[config.mk]
export PLATFORM = asap7
export DESIGN_NAME = argmax_classifier
export DESIGN_NICKNAME = d
export VERILOG_FILES = /design/src/rtl/argmax_pkg.sv /design/src/rtl/argmax_classifier_cmp.sv /design/src/rtl/argmax_classifier.sv
export SDC_FILE = /design/constraint.sdc
export NUM_CORES = 1
export LEC_CHECK = 0
export ABC_AREA = 0
export BUFFER_PORTS_ARGS = -buffer_cell BUFx2_ASAP7_75t_R
export CAP_MARGIN = 10
export CORE_ASPECT_RATIO = 1.75
export CORE_MARGIN = 1
export CORE_UTILIZATION = 53
export CORNER = BC
export DETAILED_ROUTE_END_ITERATION = 6
export PLACE_DENSITY = 0.79
export SLEW_MARGIN = 20
export SYNTH_ARGS = -nofsm -noshare
export SYNTH_HDL_FRONTEND = slang
export SYNTH_SLANG_ARGS = --single-unit
[constraint.sdc]
# times in ps, capacitances in fF
create_clock -name clk -period 330 [get_ports clk]
set_clock_uncertainty 5 [all_clocks]
set_input_delay 66 -clock clk [delete_from_list [all_inputs] [get_ports clk]]
set_output_delay 66 -clock clk [all_outputs]
set_load 1 [all_outputs]
[src/rtl/argmax_pkg.sv]
// Shared types and helpers for the argmax classifier.
// ARGMAX_MARGIN_EN enables the best-minus-second margin output.
package argmax_pkg;

  typedef enum logic [1:0] {
    IDLE,
    SCAN,
    HOLD
  } state_t;

  function automatic int idx_width(input int n);
    return (n <= 1) ? 1 : $clog2(n);
  endfunction

endpackage

[src/rtl/argmax_classifier_cmp.sv]
// Signed compare-and-update for one candidate element.
// ARGMAX_MARGIN_EN adds tracking of the runner-up value.
module argmax_cmp #(
  parameter int bits = 8,
  parameter int IW   = 4
) (
  input  logic signed [bits-1:0] cand,
  input  logic        [IW-1:0]   cand_idx,
  input  logic signed [bits-1:0] best,
  input  logic        [IW-1:0]   best_idx,
`ifdef ARGMAX_MARGIN_EN
  input  logic signed [bits-1:0] second,
  output logic signed [bits-1:0] second_n,
`endif
  output logic signed [bits-1:0] best_n,
  output logic        [IW-1:0]   best_idx_n
);

  logic gt;

  // Strict compare: ties keep the lower index.
  assign gt         = cand > best;
  assign best_n     = gt ? cand : best;
  assign best_idx_n = gt ? cand_idx : best_idx;

`ifdef ARGMAX_MARGIN_EN
  assign second_n = gt ? best
                  : (cand > second) ? cand : second;
`endif

endmodule

[src/rtl/argmax_classifier.sv]
// Sequential argmax over a captured score vector, one compare per clock.
// ARGMAX_MARGIN_EN adds the registered margin output.
module argmax_classifier
  import argmax_pkg::*;
#(
  parameter  int bits        = 8,
  parameter  int column_size = 10,
  localparam int IW          = idx_width(column_size)
) (
  input  logic                   clk,
  input  logic                   reset,
  input  logic                   start,
  input  logic signed [bits-1:0] x [0:column_size-1],
  output logic        [IW-1:0]   class_idx,
  output logic signed [bits-1:0] max_val,
`ifdef ARGMAX_MARGIN_EN
  output logic        [bits:0]   margin,
`endif
  output logic                   done
);

  localparam int CW = IW + 1;
  localparam logic [CW-1:0] LAST = CW'(column_size - 1);

  state_t state_q, state_d;
  logic signed [bits-1:0] buf_q [0:column_size-1];
  logic signed [bits-1:0] buf_d [0:column_size-1];
  logic [CW-1:0]          cnt_q, cnt_d;
  logic signed [bits-1:0] best_q, best_d;
  logic [IW-1:0]          best_idx_q, best_idx_d;
  logic [IW-1:0]          class_idx_q, class_idx_d;
  logic signed [bits-1:0] max_val_q, max_val_d;
  logic                   done_q, done_d;

  logic signed [bits-1:0] cand;
  logic signed [bits-1:0] nb, res_best;
  logic [IW-1:0]          nbi, res_idx;

`ifdef ARGMAX_MARGIN_EN
  localparam logic signed [bits-1:0] MIN_V = {1'b1, {(bits-1){1'b0}}};
  logic signed [bits-1:0] second_q, second_d;
  logic signed [bits-1:0] ns, res_second;
  logic [bits:0]          margin_q, margin_d;
`endif

  always_comb begin
    cand = buf_q[0];
    for (int i = 0; i < column_size; i++)
      if (cnt_q == CW'(i)) cand = buf_q[i];
  end

  argmax_cmp #(.bits(bits), .IW(IW)) u_cmp (
    .cand      (cand),
    .cand_idx  (cnt_q[IW-1:0]),
    .best      (best_q),
    .best_idx  (best_idx_q),
`ifdef ARGMAX_MARGIN_EN
    .second    (second_q),
    .second_n  (ns),
`endif
    .best_n    (nb),
    .best_idx_n(nbi)
  );

  always_ff @(posedge clk or posedge reset) begin
    if (reset) state_q <= IDLE;
    else       state_q <= state_d;
  end

  always_comb begin
    state_d = state_q;
    unique case (state_q)
      IDLE: if (start) state_d = (column_size == 1) ? HOLD : SCAN;
      SCAN: if (cnt_q == LAST) state_d = HOLD;
      HOLD: if (!start) state_d = IDLE;
      default: state_d = IDLE;
    endcase
  end

  always_comb begin
    done_d = (state_d == HOLD);
  end

  always_comb begin
    buf_d       = buf_q;
    cnt_d       = cnt_q;
    best_d      = best_q;
    best_idx_d  = best_idx_q;
    class_idx_d = class_idx_q;
    max_val_d   = max_val_q;
    res_best    = nb;
    res_idx     = nbi;
`ifdef ARGMAX_MARGIN_EN
    second_d    = second_q;
    margin_d    = margin_q;
    res_second  = ns;
`endif
    // Capture cycle seeds the running result with element 0.
    if (state_q == IDLE) begin
      res_best = x[0];
      res_idx  = '0;
`ifdef ARGMAX_MARGIN_EN
      res_second = MIN_V;
`endif
    end
    if (state_q == IDLE && start) begin
      buf_d = x;
      cnt_d = CW'(1);
    end
    if (state_q == SCAN) cnt_d = cnt_q + CW'(1);
    if (state_q != HOLD && state_d != IDLE) begin
      best_d     = res_best;
      best_idx_d = res_idx;
`ifdef ARGMAX_MARGIN_EN
      second_d   = res_second;
`endif
    end
    if (state_q != HOLD && state_d == HOLD) begin
      class_idx_d = res_idx;
      max_val_d   = res_best;
`ifdef ARGMAX_MARGIN_EN
      margin_d = (column_size == 1) ? '0
               : {res_best[bits-1], res_best}
                 - {res_second[bits-1], res_second};
`endif
    end
  end

  always_ff @(posedge clk or posedge reset) begin
    if (reset) begin
      for (int i = 0; i < column_size; i++) buf_q[i] <= '0;
      cnt_q       <= '0;
      best_q      <= '0;
      best_idx_q  <= '0;
      class_idx_q <= '0;
      max_val_q   <= '0;
      done_q      <= 1'b0;
`ifdef ARGMAX_MARGIN_EN
      second_q    <= '0;
      margin_q    <= '0;
`endif
    end else begin
      buf_q       <= buf_d;
      cnt_q       <= cnt_d;
      best_q      <= best_d;
      best_idx_q  <= best_idx_d;
      class_idx_q <= class_idx_d;
      max_val_q   <= max_val_d;
      done_q      <= done_d;
`ifdef ARGMAX_MARGIN_EN
      second_q    <= second_d;
      margin_q    <= margin_d;
`endif
    end
  end

  assign class_idx = class_idx_q;
  assign max_val   = max_val_q;
  assign done      = done_q;
`ifdef ARGMAX_MARGIN_EN
  assign margin    = margin_q;
`endif

endmodule
==> results of run 1 <==
[power groups by stage]
stage	registers, W	clock network [W]	logic (W)
2_1_floorplan	0.00106	0	0.00206
3_3_place_gp	0.00110	0	0.00242
3_5_place_dp	0.00110	0	0.00246
4_1_cts	0.00109	0.000313	0.00254
5_1_grt	0.00110	0.000324	0.00264
6_report	0.00109	0.000313	0.00255
[metal layers]
layer | vias to the layer above | GRT usage
M1 | 2652 | -
M2 | 3949 | 0.207
M3 | 462 | 0.253
M4 | 107 | 0.0247
M5 | 0 | 0.0630
M6 | 0 | 0
M7 | - | 0
[critical path: cells and delay by family, from the launching register on]
kind,cells,cell delay (ps)
AOI/OAI and AO/OA,8,188
and+or+nand+nor,3,71
DFF,1,52
buffers and inverters,2,37
[worst max-delay path by stage]
| stage | startpoint | to | slack (ps) | cells past startpoint |
|---|---|---|---|---|
| 2_1_floorplan | cnt_q[0]$_DFFE_PP0P_ | best_idx_q[0]$_DFFE_PP0P_ | -25 | 14 |
| 3_3_place_gp | cnt_q[1]$_DFFE_PP0P_ | best_idx_q[2]$_DFFE_PP0P_ | -23 | 13 |
| 3_5_place_dp | cnt_q[1]$_DFFE_PP0P_ | max_val[2]$_DFFE_PP0P_ | -26 | 13 |
| 4_1_cts | cnt_q[1]$_DFFE_PP0P_ | best_idx_q[2]$_DFFE_PP0P_ | -27 | 14 |
| 5_1_grt | cnt_q[1]$_DFFE_PP0P_ | best_idx_q[2]$_DFFE_PP0P_ | -35 | 14 |
| 6_report | cnt_q[1]$_DFFE_PP0P_ | best_idx_q[2]$_DFFE_PP0P_ | -31 | 13 |
[state kept, by name (all words and copies together) (netlist names)]
signal      flops
state_q         1
best_idx_q      4
best_q          8
done            1
class_idx       4
max_val         8
buf_q          80
cnt_q           5
[synth_stat cells, types with 3 or more instances]
cell                       n
OA21x2_ASAP7_75t_R       121
DFFASRHQNx1_ASAP7_75t_R  111
NAND2x1_ASAP7_75t_R      101
AO21x1_ASAP7_75t_R        41
INVx1_ASAP7_75t_R         34
BUFx2_ASAP7_75t_R         31
AND4x1_ASAP7_75t_R        19
AND2x2_ASAP7_75t_R        18
AND3x1_ASAP7_75t_R        17
AO221x1_ASAP7_75t_R       17
OR3x1_ASAP7_75t_R         13
OA22x2_ASAP7_75t_R        12
AO22x2_ASAP7_75t_R        11
OA211x2_ASAP7_75t_R        9
OR4x1_ASAP7_75t_R          8
AO211x2_ASAP7_75t_R        7
AO21x2_ASAP7_75t_R         6
AOI21x1_ASAP7_75t_R        5
BUFx6f_ASAP7_75t_R         5
NOR2x1_ASAP7_75t_R         5
OAI21x1_ASAP7_75t_R        5
OR2x2_ASAP7_75t_R          5
AO32x1_ASAP7_75t_R         3
BUFx3_ASAP7_75t_R          3
OR5x1_ASAP7_75t_R          3
[cells in the final DEF, fill, tap and decap left out, types with 15 or more instances in the layout]
cell,count
OA21x2_ASAP7_75t_R,121
DFFASRHQNx1_ASAP7_75t_R,111
TIEHIx1_ASAP7_75t_R,111
NAND2x1_ASAP7_75t_R,100
BUFx2_ASAP7_75t_R,95
BUFx3_ASAP7_75t_R,66
AO21x1_ASAP7_75t_R,40
INVx1_ASAP7_75t_R,33
AND2x2_ASAP7_75t_R,18
AND4x1_ASAP7_75t_R,18
AO221x1_ASAP7_75t_R,16
AND3x1_ASAP7_75t_R,16
BUFx6f_ASAP7_75t_R,15
[timing repair]
item                                    in CTS  in global routing
cloned                                       2                  0
setup buffers                                2                  0
gates resized for setup                     10                  2
pin swaps                                   18                  3
endpoints found under the setup margin      22                 22
[through the flow]
step                      setup WS [ps]  TNS, ps
after global routing              -35.2     -694
after floorplan                   -25.0     -483
after global placement            -23.2     -431
final                             -31.0     -574
after CTS                         -27.2     -527
after detailed placement          -26.4     -497
[kinds of logic (layout without fill, tap and decap cells)]
group	count (synthesis)	count (layout)	synth area share
buf+inv	77	228	0.0558
simple gates	196	196	0.194
xor+xnor	2	2	0.00342
flops	111	111	0.449
other cells	1	111	0.000467
compound gates	244	244	0.297
[cell type report]
cell class                      instances  area, sq um  share of cell area
Tie cell                              111         4.86              0.0419
Tap cell                              128         3.73              0.0322
Clock buffer                           13         1.79              0.0155
Multi-Input combinational cell        442         46.7               0.403
Clock inverter                          3        0.248             0.00214
Sequential cell                       111         42.1               0.363
Inverter                               36         1.62              0.0140
Timing Repair Buffer                  176         14.9               0.128
==> metrics list, run 1 <==
- Share of synthesized registers carrying an async set or reset: 1.00
- The number of antenna diodes in the final layout is 0.
- For this run, the number of Yosys warnings is 1.
* Worst-Margin Slew: 101 ps
- In the final design database the tool counted 970 nets.
- The checks that failed: setup timing.
- Of the synthesized area, sequential elements account for 0.449.
* Number of failing setup endpoints in the final timing report: 22
- Via/cell ratio: 7.03
* Data arrival time of the critical path: 403 ps
* Overall power after layout: 0.00395 W
- Worst slew margin relative to its limit: 0.684
- Averaged over all synthesized cells, the footprint is 0.149 sq um.
* Fraction of power consumed by combinational cells: 0.646
- The wire-length estimate of the detail-placed layout is 1750 microns.
- GRT Util Overall: 0.113
- In the final layout, the share of cells above drive strength 1 is 0.450.
- Top Ports: 96
- Clock sink count: 111
* RSZ-0062 raised after global routing: true
* Crit end category: flop
- The most numerous cell type found on the critical path is BUFx6f_ASAP7_75t_R.
* Setup slack of the most critical reg-to-reg path: -31 ps
* Top cells by area in the synthesized netlist: DFFASRHQNx1_ASAP7_75t_R, OA21x2_ASAP7_75t_R, NAND2x1_ASAP7_75t_R
- The routed design could run at a clock period as short as 361 ps.
* Flip-flop cell with the highest count after synthesis: DFFASRHQNx1_ASAP7_75t_R
- Area added between synthesis and finish: 23.7%
- Of the total power, the clock network draws 0.079.
- Post-route cell area: 116 sq um
- Clock H-tree levels: 3
* Worst voltage drop across the vdd grid: 16,700 uV
- The filler cells instantiated in the layout total 919.
- After detailed routing, no signal wire sits above M5.
- The number of different library cells used by synthesis comes to 41.
- Worst Path Max Fanout: 8
- Number of hold buffers added after CTS: 0
* Netlist Area Pre-Place: 93.7 sq um
- Summed over all nets, the switching power comes to 0.00151 W.
- Hold violation count in the final report: 0
* Sum of overflow across all layers after global routing: 0
* Worst Path Required: 372 ps
* Clock insertion delay at the later pin of the skew report: 52 ps
- The max-slew violation count came to 0.
- Setup slack on the critical path of the routed design comes to -31.0 ps.
- Starting DRC count in detailed routing: 193
- Largest area contributor in the synthesized netlist: DFFASRHQNx1_ASAP7_75t_R
- Die boundary height: 19.6 microns
- Switching share of total power: 0.382
- In the routed design, unresolved DRC markers number 0.
* Period utilization: 1.09
- Launch instance of the worst register-to-register path: cnt_q[1]$_DFFE_PP0P_
- The count of nets left with antenna violations once routing finished came out at 0.
- Via count of the first global-routing pass: 6,862
- Final Instance Count excl. Fillers: 1,020
* Cells after Synth: 631
* Effective utilization at floorplan: 0.543
- The worst register-to-register path has a depth of 13.
- The routed design has 2170 microns of wire.
* Post-synthesis register bit count: 111
- Highest Clock Rate: 2.77 GHz
* Run status: finished, violations left
* Wire length on M4: 150 microns
- The congestion estimate from routability-driven global placement came to 0.635.
- M3 wirelength from detailed routing: 1170 microns
- Clock root cell: BUFx4_ASAP7_75t_R
- Wl on M2: 665 microns
* Die Footprint: 236 sq um
- For this design the static power due to leakage is 62.2 nW.
- Wire length of the first global-routing pass: 3420 microns
- Instance count after placement with tap cells included: 1,000
* Clock tree buffer depth: 2
- The slowest stage of the critical path belongs to the cell DFFASRHQNx1_ASAP7_75t_R.
- Clock-pin slew on the worst setup and hold paths: 24 ps
- Number of detailed-routing iterations run before antenna repair: 4
- Number of buffers created by CTS: 9
- The routed layout has 7,170 vias.
- The placed instances occupy a cell area of 113 sq um.
* Kind of start point of the critical path: flop
* Type of the tightest min-delay check: in2async
* Fraction of power consumed by sequential logic: 0.275
* Number of buffers added on ports: 95
* Per-cell routed wire length: 2.12 microns
- Power density normalized to cell area: 34,100 mW/mm^2
- The critical path in this run is classified as reg2reg.
- Tightest hold margin: 19.0 ps
* DIE WIDTH: 12.1 microns
- Capture point of the worst reg-to-reg path: best_idx_q[2]$_DFFE_PP0P_
* Crit path cell chain: BUFx6f > NAND2x2 > OR4x2 > AO221x1 > AO211x2 > AO21x1 > AO32x1 > OR3x1 > OA211x2 > AO221x2 > BUFx6f > AO21x2 > AO22x2
- TritonCTS built the clock tree.
- Core ar.: 173 sq um
- Once layout is complete, the utilization of the core stands at 0.672.
- In this run the core area contains 64 standard-cell rows.
* Fraction of post-synthesis cell area in the top cell type by area: 0.449
* Internal portion of total power: 0.00245 W
- Slowest Stage Delay on Critical Path: 52 ps
* Largest net degree at the start of global routing: 60
- The tool flagged a number of max-cap violations equal to 0.
Power figures use the tool's default switching activity.
==> inputs of run 2 (changes only) <==
--- a/config.mk
+++ b/config.mk
@@ -13,7 +13,9 @@
 export CORE_UTILIZATION = 53
 export CORNER = BC
 export DETAILED_ROUTE_END_ITERATION = 6
-export PLACE_DENSITY = 0.79
+export HOLD_SLACK_MARGIN = 12.0
+export PLACE_DENSITY = 0.76
+export REMOVE_ABC_BUFFERS = 1
 export SLEW_MARGIN = 20
 export SYNTH_ARGS = -nofsm -noshare
 export SYNTH_HDL_FRONTEND = slang
==> metrics list, run 2 (synthesis results as in run 1) <==
- Run status: finished, violations left (unchanged).
- Failing checks: setup timing (unchanged).
- The number of violations reported at the end of detailed-routing iteration 0 is 145 (was 193).
- Type of the tightest min-delay check: in2reg (was in2async)
- Clock root cell: BUFx4_ASAP7_75t_R (unchanged)
- Effective utilization at floorplan: 0.543 (unchanged)
- The via density per instance was 6.93 (was 7.03).
- The non-filler instance count after layout came to 1,018 (was 1,020).
* Clock sink count: 111 (unchanged)
- The hold buffer count at CTS was 0 (unchanged).
- The overall die width is 12.1 microns (unchanged).
* Worst Path Required: 363 ps (was 372 ps)
- The routed wire length per instance is 2.09 microns (was 2.12 microns).
* Slowest Stage Delay on Critical Path: 52 ps (about the same)
* FILL cells: 935 (was 919)
- Number of failing setup endpoints in the final timing report: 22 (unchanged)
* Tightest hold margin: 19.3 ps (was 19.0 ps)
- Power density normalized to cell area: 34,200 mW/mm^2 (was 34,100 mW/mm^2)
* Clock-pin slew on the worst setup and hold paths: 24 ps (about the same)
* Start point of the critical path: cnt_q[1]$_DFFE_PP0P_ (unchanged)
* Share of final-layout standard cells stronger than drive strength 1: 0.455 (was 0.450)
- The final worst setup slack came to -32.8 ps (was -31.0 ps).
* Number of inserted diodes: 0 (unchanged)
- The I/O pin count is 96 (unchanged).
- The HPWL after detailed placement came to 1700 microns (was 1750 microns).
* Worst-Margin Slew: 105 ps (was 101 ps)
- The clock latency on the worst-skew pair is 53 ps (was 52 ps).
- The number of global-route vias before repair came to 6,919 (was 6,862).
- Crit end category: flop (unchanged)
- Worst slew margin relative to its limit: 0.673 (was 0.684)
* Core ar.: 173 sq um (unchanged)
* Buffer and inverter count on the worst path: 2 (unchanged)
- The TritonCTS clock tree was built (unchanged).
- The number of hold violations in the final report was 0 (unchanged).
* GRT Util Overall: 0.110 (was 0.113)
- The total number of nets in the final design is 968 (was 970).
- Setup Total Neg Slack: -671 ps (was -574 ps)
- The achievable clock frequency came to 2.76 GHz (was 2.77 GHz).
- Die boundary height: 19.6 microns (unchanged)
- Worst voltage drop across the vdd grid: 12,800 uV (was 16,700 uV)
- The count of buffers inserted at the top-level ports is 95 (unchanged).
* Largest net degree at the start of global routing: 70 (was 60)
* Area added between synthesis and finish: 23.8% (was 23.7%)
- The max-slew violation count came to 0 (unchanged).
* Data arrival time of the critical path: 396 ps (was 403 ps)
- The die footprint is 236 sq um (unchanged).
* Leakage: 62.1 nW (was 62.2 nW)
- The register with the most flip-flops was buf_q (unchanged).
* Residual antenna-violating net count after detailed routing: 0 (unchanged)
- Wire length of the first global-routing pass: 3350 microns (was 3420 microns)
* Most common cell after layout, fill and taps aside: OA21x2_ASAP7_75t_R (unchanged)
- Kind of start point of the critical path: flop (unchanged)
- The highest fanout seen on the critical path is 9 (was 8).
- The final weighted congestion in routability-driven placement came to 0.600 (was 0.635).
- The clock period minus worst slack was 363 ps (was 361 ps).
- RSZ-0062 raised after global routing: true (unchanged)
* Commonest cells after routing, fill and taps aside: OA21x2_ASAP7_75t_R, DFFASRHQNx1_ASAP7_75t_R, TIEHIx1_ASAP7_75t_R, NAND2x1_ASAP7_75t_R, BUFx2_ASAP7_75t_R (unchanged)
- Via count: 7,050 (was 7,170)
* Number of detailed-routing iterations run before antenna repair: 6 (was 4)
- The master of the slowest instance on the critical path is DFFASRHQNx1_ASAP7_75t_R (unchanged).
* Overall power after layout: 0.00396 W (was 0.00395 W)
- Period utilization: 1.10 (was 1.09)
- Instance count after placement with tap cells included: 998 (was 1,000)
* Clock H-tree levels: 3 (unchanged)
* Floorplan row count: 64 (unchanged)
* Beginning of the worst hold path: x[40]
- The class of the most critical setup path was reg2reg (unchanged).
* Sum of overflow across all layers after global routing: 0 (unchanged)
* Number of buffers created by CTS: 9 (unchanged)
- The max-cap check violation count is 0 (unchanged).
- Crit path cell chain: BUFx6f > NAND2x2 > OR4x2 > AO221x1 > AO221x1 > OA211x2 > OA211x2 > AO211x2 > OR3x1 > AO221x2 > BUFx6f > NAND2x1 > AO22x2 (was BUFx6f > NAND2x2 > OR4x2 > AO221x1 > AO211x2 > AO21x1 > AO32x1 > OR3x1 > OA211x2 > AO221x2 > BUFx6f > AO21x2 > AO22x2).
* Max FFs per register: 80 (unchanged)
* Routed wire length: 2130 microns (was 2170 microns)
- DRC violation count after routing: 0 (unchanged)
- Clock tree buffer depth: 2 (unchanged)
* Top cell family by delay on the critical path: compound AO/OA/AOI/OAI gates (unchanged)
- The beginning of the worst register-to-register path is cnt_q[1]$_DFFE_PP0P_ (unchanged).
[run 2: cell count changes in the layout (fill, tap and decap cells not counted), sizes merged]
cell,delta
BUF,-2
[run 2: area by class of cell]
type | count | area (sq um) | share of cell area
clock buffer | 13 | 1.79 | 0.0155
sequential | 111 | 42.1 | 0.363
clock inverter | 3 | 0.248 | 0.00214
timing repair buffer | 174 | 14.7 | 0.127
inverter | 36 | 1.62 | 0.0140
multi-input combinational | 442 | 46.9 | 0.405
tie | 111 | 4.86 | 0.0419
tap | 128 | 3.73 | 0.0322
[run 2: layer usage]
metal  routed length (microns)  GRT usage
M6                           0          0
M2                         649      0.204
M7                           0          0
M5                         141     0.0498
M4                         165     0.0283
M3                        1180      0.252
[run 2: report_power, final]
| part | total [W] | internal, W | switching (W) |
|---|---|---|---|
| clock network | 0.000311 | 0.000146 | 0.000166 |
| registers | 0.00108 | 0.000878 | 0.000202 |
| logic | 0.00257 | 0.00143 | 0.00114 |
| total | 0.00396 | 0.00246 | 0.00151 |
[run 2: per-stage QoR]
stage	setup slack, ps	util	instance area (sq um)
detailed placement	-32.8	0.654	113
global placement	-28.9	0.654	113
finish	-32.8	0.672	116
CTS	-28.2	0.671	116
floorplan	-252	-	94.9
global route	-37.2	0.672	116
[run 2: worst paths after layout]
check,endpoint,slack (ps),cells past startpoint
max in group asynchronous,best_q[2]$_DFFE_PP0P_,213,3
setup / recovery,max_val[2]$_DFFE_PP0P_,-33,13
setup reg to reg,max_val[2]$_DFFE_PP0P_,-33,13
hold / removal,buf_q[40]$_DFFE_PP0P_,19,2
min in group asynchronous,buf_q[47]$_DFFE_PP0P_,23,2
hold reg to reg,best_idx_q[1]$_DFFE_PP0P_,43,2
[run 2: worst reg2reg max path, stage delays in order, from the launching register on]
cell,delay [ps]
DFFASRHQNx1_ASAP7_75t_R,52
BUFx6f_ASAP7_75t_R,20
NAND2x2_ASAP7_75t_R,9
OR4x2_ASAP7_75t_R,40
AO221x1_ASAP7_75t_R,26
AO221x1_ASAP7_75t_R,20
OA211x2_ASAP7_75t_R,29
OA211x2_ASAP7_75t_R,24
AO211x2_ASAP7_75t_R,19
OR3x1_ASAP7_75t_R,21
AO221x2_ASAP7_75t_R,35
BUFx6f_ASAP7_75t_R,21
NAND2x1_ASAP7_75t_R,11
AO22x2_ASAP7_75t_R,17
[run 2: repair_timing]
item                                    in CTS  in global routing
cloned                                       1                  0
endpoints found under the setup margin      22                 22
resized for setup                           19                  2
pin swaps                                    9                  0
setup buffers                                3                  0
==> inputs of run 3 (changes only) <==
--- a/config.mk
+++ b/config.mk
@@ -10,11 +10,11 @@
 export CAP_MARGIN = 10
 export CORE_ASPECT_RATIO = 1.75
 export CORE_MARGIN = 1
-export CORE_UTILIZATION = 53
+export CORE_UTILIZATION = 55
 export CORNER = BC
 export DETAILED_ROUTE_END_ITERATION = 6
 export HOLD_SLACK_MARGIN = 12.0
-export PLACE_DENSITY = 0.76
+export PLACE_DENSITY = 0.75
 export REMOVE_ABC_BUFFERS = 1
 export SLEW_MARGIN = 20
 export SYNTH_ARGS = -nofsm -noshare
==> constraint.sdc (replaced) <==
# times in ps, capacitances in fF
create_clock -name clk -period 354 [get_ports clk]
set_clock_uncertainty 5 [all_clocks]
set_input_delay 70.8 -clock clk [delete_from_list [all_inputs] [get_ports clk]]
set_output_delay 70.8 -clock clk [all_outputs]
set_load 1 [all_outputs]
==> metrics list, run 3 (synthesis results as in run 1) <==
* Instance count after placement with tap cells included: 966 (was 998)
- Post-route cell area: 113 sq um (was 116 sq um)
- The global-route usage over all layers was 0.115 (was 0.110).
- Final Instance Count excl. Fillers: 987 (was 1,018)
- The fraction of layout cells with a size suffix above 1 came to 0.432 (was 0.455).
- The number of violations reported at the end of detailed-routing iteration 0 is 195 (was 145).
- DP Worst Slack: -8.27 ps (was -32.8 ps)
* Crit path cell chain: BUFx6f > OR3x1 > OR3x1 > AO221x1 > OA211x2 > OA21x2 > AO32x1 > OR3x1 > BUFx3 > NOR3x1 > AO221x2 > BUFx3 > OA21x2 > AO21x2 (was BUFx6f > NAND2x2 > OR4x2 > AO221x1 > AO221x1 > OA211x2 > OA211x2 > AO211x2 > OR3x1 > AO221x2 > BUFx6f > NAND2x1 > AO22x2)
- Worst voltage drop across the vdd grid: 11,200 uV (was 12,800 uV)
- Via count: 6,988 (was 7,050)
* Via count of the first global-routing pass: 6,776 (was 6,919)
- The clock transition at the registers of the reported paths is 25 ps (was 24 ps).
* Routed wire length: 2130 microns (about the same)
- The fraction of the core area covered by cells at the end of the flow is 0.675 (was 0.672).
- Hold violation count in the final report: 0 (unchanged)
- Dominant cell type by count on the critical path: OR3x1_ASAP7_75t_R
- Residual antenna-violating net count after detailed routing: 0 (unchanged)
* Setup ws final: -10.4 ps (was -32.8 ps)
* Run status: finished, violations left (unchanged)
- The class of the most critical hold timing path is in2reg (unchanged).
- The number of sinks handled by clock tree synthesis was 111 (unchanged).
* Top Ports: 96 (unchanged)
- Failing checks: setup timing (unchanged).
- The register with the most flip-flops is buf_q (unchanged).
* Path type of the worst setup path: reg2reg (unchanged)
* Data arrival time of the critical path: 397 ps (was 396 ps)
* Worst slew margin relative to its limit: 0.658 (was 0.673)
- Die boundary height: 19.3 microns (was 19.6 microns)
- Number of failing setup endpoints in the final timing report: 21 (was 22)
- The clock latency on the worst-skew pair came to 52 ps (was 53 ps).
* Via/cell ratio: 7.08 (was 6.93)
- The overall die width came to 11.9 microns (was 12.1 microns).
- Most common cell after layout, fill and taps aside: OA21x2_ASAP7_75t_R (unchanged)
- M3 wirelength from detailed routing: 1170 microns (was 1180 microns)
- Kind of start point of the critical path: flop (unchanged)
* Core ar.: 167 sq um (was 173 sq um)
* Leakage: 58.5 nW (was 62.1 nW)
- Placer's final routability congestion estimate: 0.609 (was 0.600)
- Final-stage net count: 939 (was 968)
- The total power density per cell area came to 31,400 mW/mm^2 (was 34,200 mW/mm^2).
- The post-placement cell area is 110 sq um (was 113 sq um).
- RSZ-0062 raised after global routing: true (unchanged).
- The die footprint is 229 sq um (was 236 sq um).
* Slowest Stage Delay on Critical Path: 53 ps (was 52 ps)
* Area added between synthesis and finish: 20.4% (was 23.8%)
- Number of buffers added on ports: 95 (unchanged)
- Commonest cells after routing, fill and taps aside: OA21x2_ASAP7_75t_R, DFFASRHQNx1_ASAP7_75t_R, TIEHIx1_ASAP7_75t_R, NAND2x1_ASAP7_75t_R, BUFx2_ASAP7_75t_R (unchanged)
* Wire length of the first global-routing pass: 3330 microns (was 3350 microns)
- The master of the slowest instance on the critical path was DFFASRHQNx1_ASAP7_75t_R (unchanged).
- Worst Path Max Fanout: 8 (was 9)
- The TritonCTS clock tree is built (unchanged).
- Largest net degree at the start of global routing: 60 (was 70)
- The global route total overflow was 0 (unchanged).
- Post-DP HPWL: 1670 microns (was 1700 microns)
- Max cap viols: 0 (unchanged)
- The data required time at the worst endpoint came to 387 ps (was 363 ps).
- The total routed wire length on the M2 layer was 657 microns (was 649 microns).
* Wire length on M4: 174 microns (was 165 microns)
- The ratio of final minimum period to clock period was 1.03 (was 1.10).
* DRC violation count after routing: 0 (unchanged)
- The root buffer cell is BUFx4_ASAP7_75t_R (unchanged).
* Floorplan row count: 63 (was 64)
- Highest Clock Rate: 2.74 GHz (was 2.76 GHz)
- The pin slew with the least headroom to its limit was 109 ps (was 105 ps).
* Final min period: 364 ps (was 363 ps)
* Per-cell routed wire length: 2.16 microns (was 2.09 microns)
- Final-report max-slew violation count: 0 (unchanged)
* Effective utilization at floorplan: 0.561 (was 0.543)
* Number of detailed-routing iterations run before antenna repair: 4 (was 6)
- The number of inserted diodes came to 0 (unchanged).
- Clock tree buffer depth: 2 (unchanged)
- Clock H-tree levels: 3 (unchanged)
- The element type at the critical path end is a flop (unchanged).
- Max FFs per register: 80 (unchanged)
* Setup Total Neg Slack: -182 ps (was -671 ps)
- The number of clock buffers inserted by TritonCTS came to 9 (unchanged).
==> run 3: cell type report <==
class / count / area, sq um
Fill cell: 919 / 54.4
Multi-Input combinational cell: 442 / 46.7
Sequential cell: 111 / 42.1
Timing Repair Buffer: 145 / 12.0
Tie cell: 111 / 4.86
Tap cell: 126 / 3.67
Clock buffer: 14 / 1.65
Inverter: 36 / 1.62
Clock inverter: 2 / 0.146
==> run 3: what timing repair did <==
item | 4_1_cts | 5_1_grt
hold buffers | 0 | 0
pin swaps | 12 | 9
cloned | 2 | 0
gates resized for setup | 16 | 0
setup buffers | 3 | 0
endpoints found under the setup margin | 21 | 21
==> run 3: critical path, delay by kind of cell (launching register included) <==
family / cells / cell delay (ps)
AO/OA/AOI/OAI: 7 / 141
flip-flops: 1 / 53
AND/OR/NAND/NOR: 4 / 89
buffers and inverters: 3 / 58
==> run 3: path summary, 6_finish.rpt <==
path	startpoint	to	slack, ps	cells after the start
min	x[69]	buf_q[69]$_DFFE_PP0P_	25	2
min reg2reg	class_idx[3]$_DFFE_PP0P_	class_idx[3]$_DFFE_PP0P_	43	2
min in group asynchronous	reset	buf_q[67]$_DFFE_PP0P_	30	2
max	cnt_q[1]$_DFFE_PP0P_	best_q[1]$_DFFE_PP0P_	-10	14
max in group asynchronous	reset	buf_q[17]$_DFFE_PP0P_	238	3
max reg2reg	cnt_q[1]$_DFFE_PP0P_	best_q[1]$_DFFE_PP0P_	-10	14
==> run 3: per-stage QoR <==
stage	hold WS, ps	total power [W]
after CTS	25.2	0.00352
after global routing	22.7	0.00363
final	24.8	0.00354
after detailed placement	42.1	0.00318
after global placement	41.3	0.00314
after floorplan	39.7	0.00277
==> run 3: report_power, final <==
| group | total [W] | internal, W | switching, W |
|---|---|---|---|
| clock network | 0.000267 | 0.000116 | 0.000151 |
| logic | 0.00226 | 0.00122 | 0.00104 |
| registers | 0.00101 | 0.000818 | 0.000192 |
==> run 3: metal layers <==
layer  global-route usage  vias to the layer above
M5                 0.0512                        2
M1                      -                     2590
M2                  0.229                     3839
M4                 0.0231                       95
M6                      0                        0
M7                      0                        -
M3                  0.257                      462
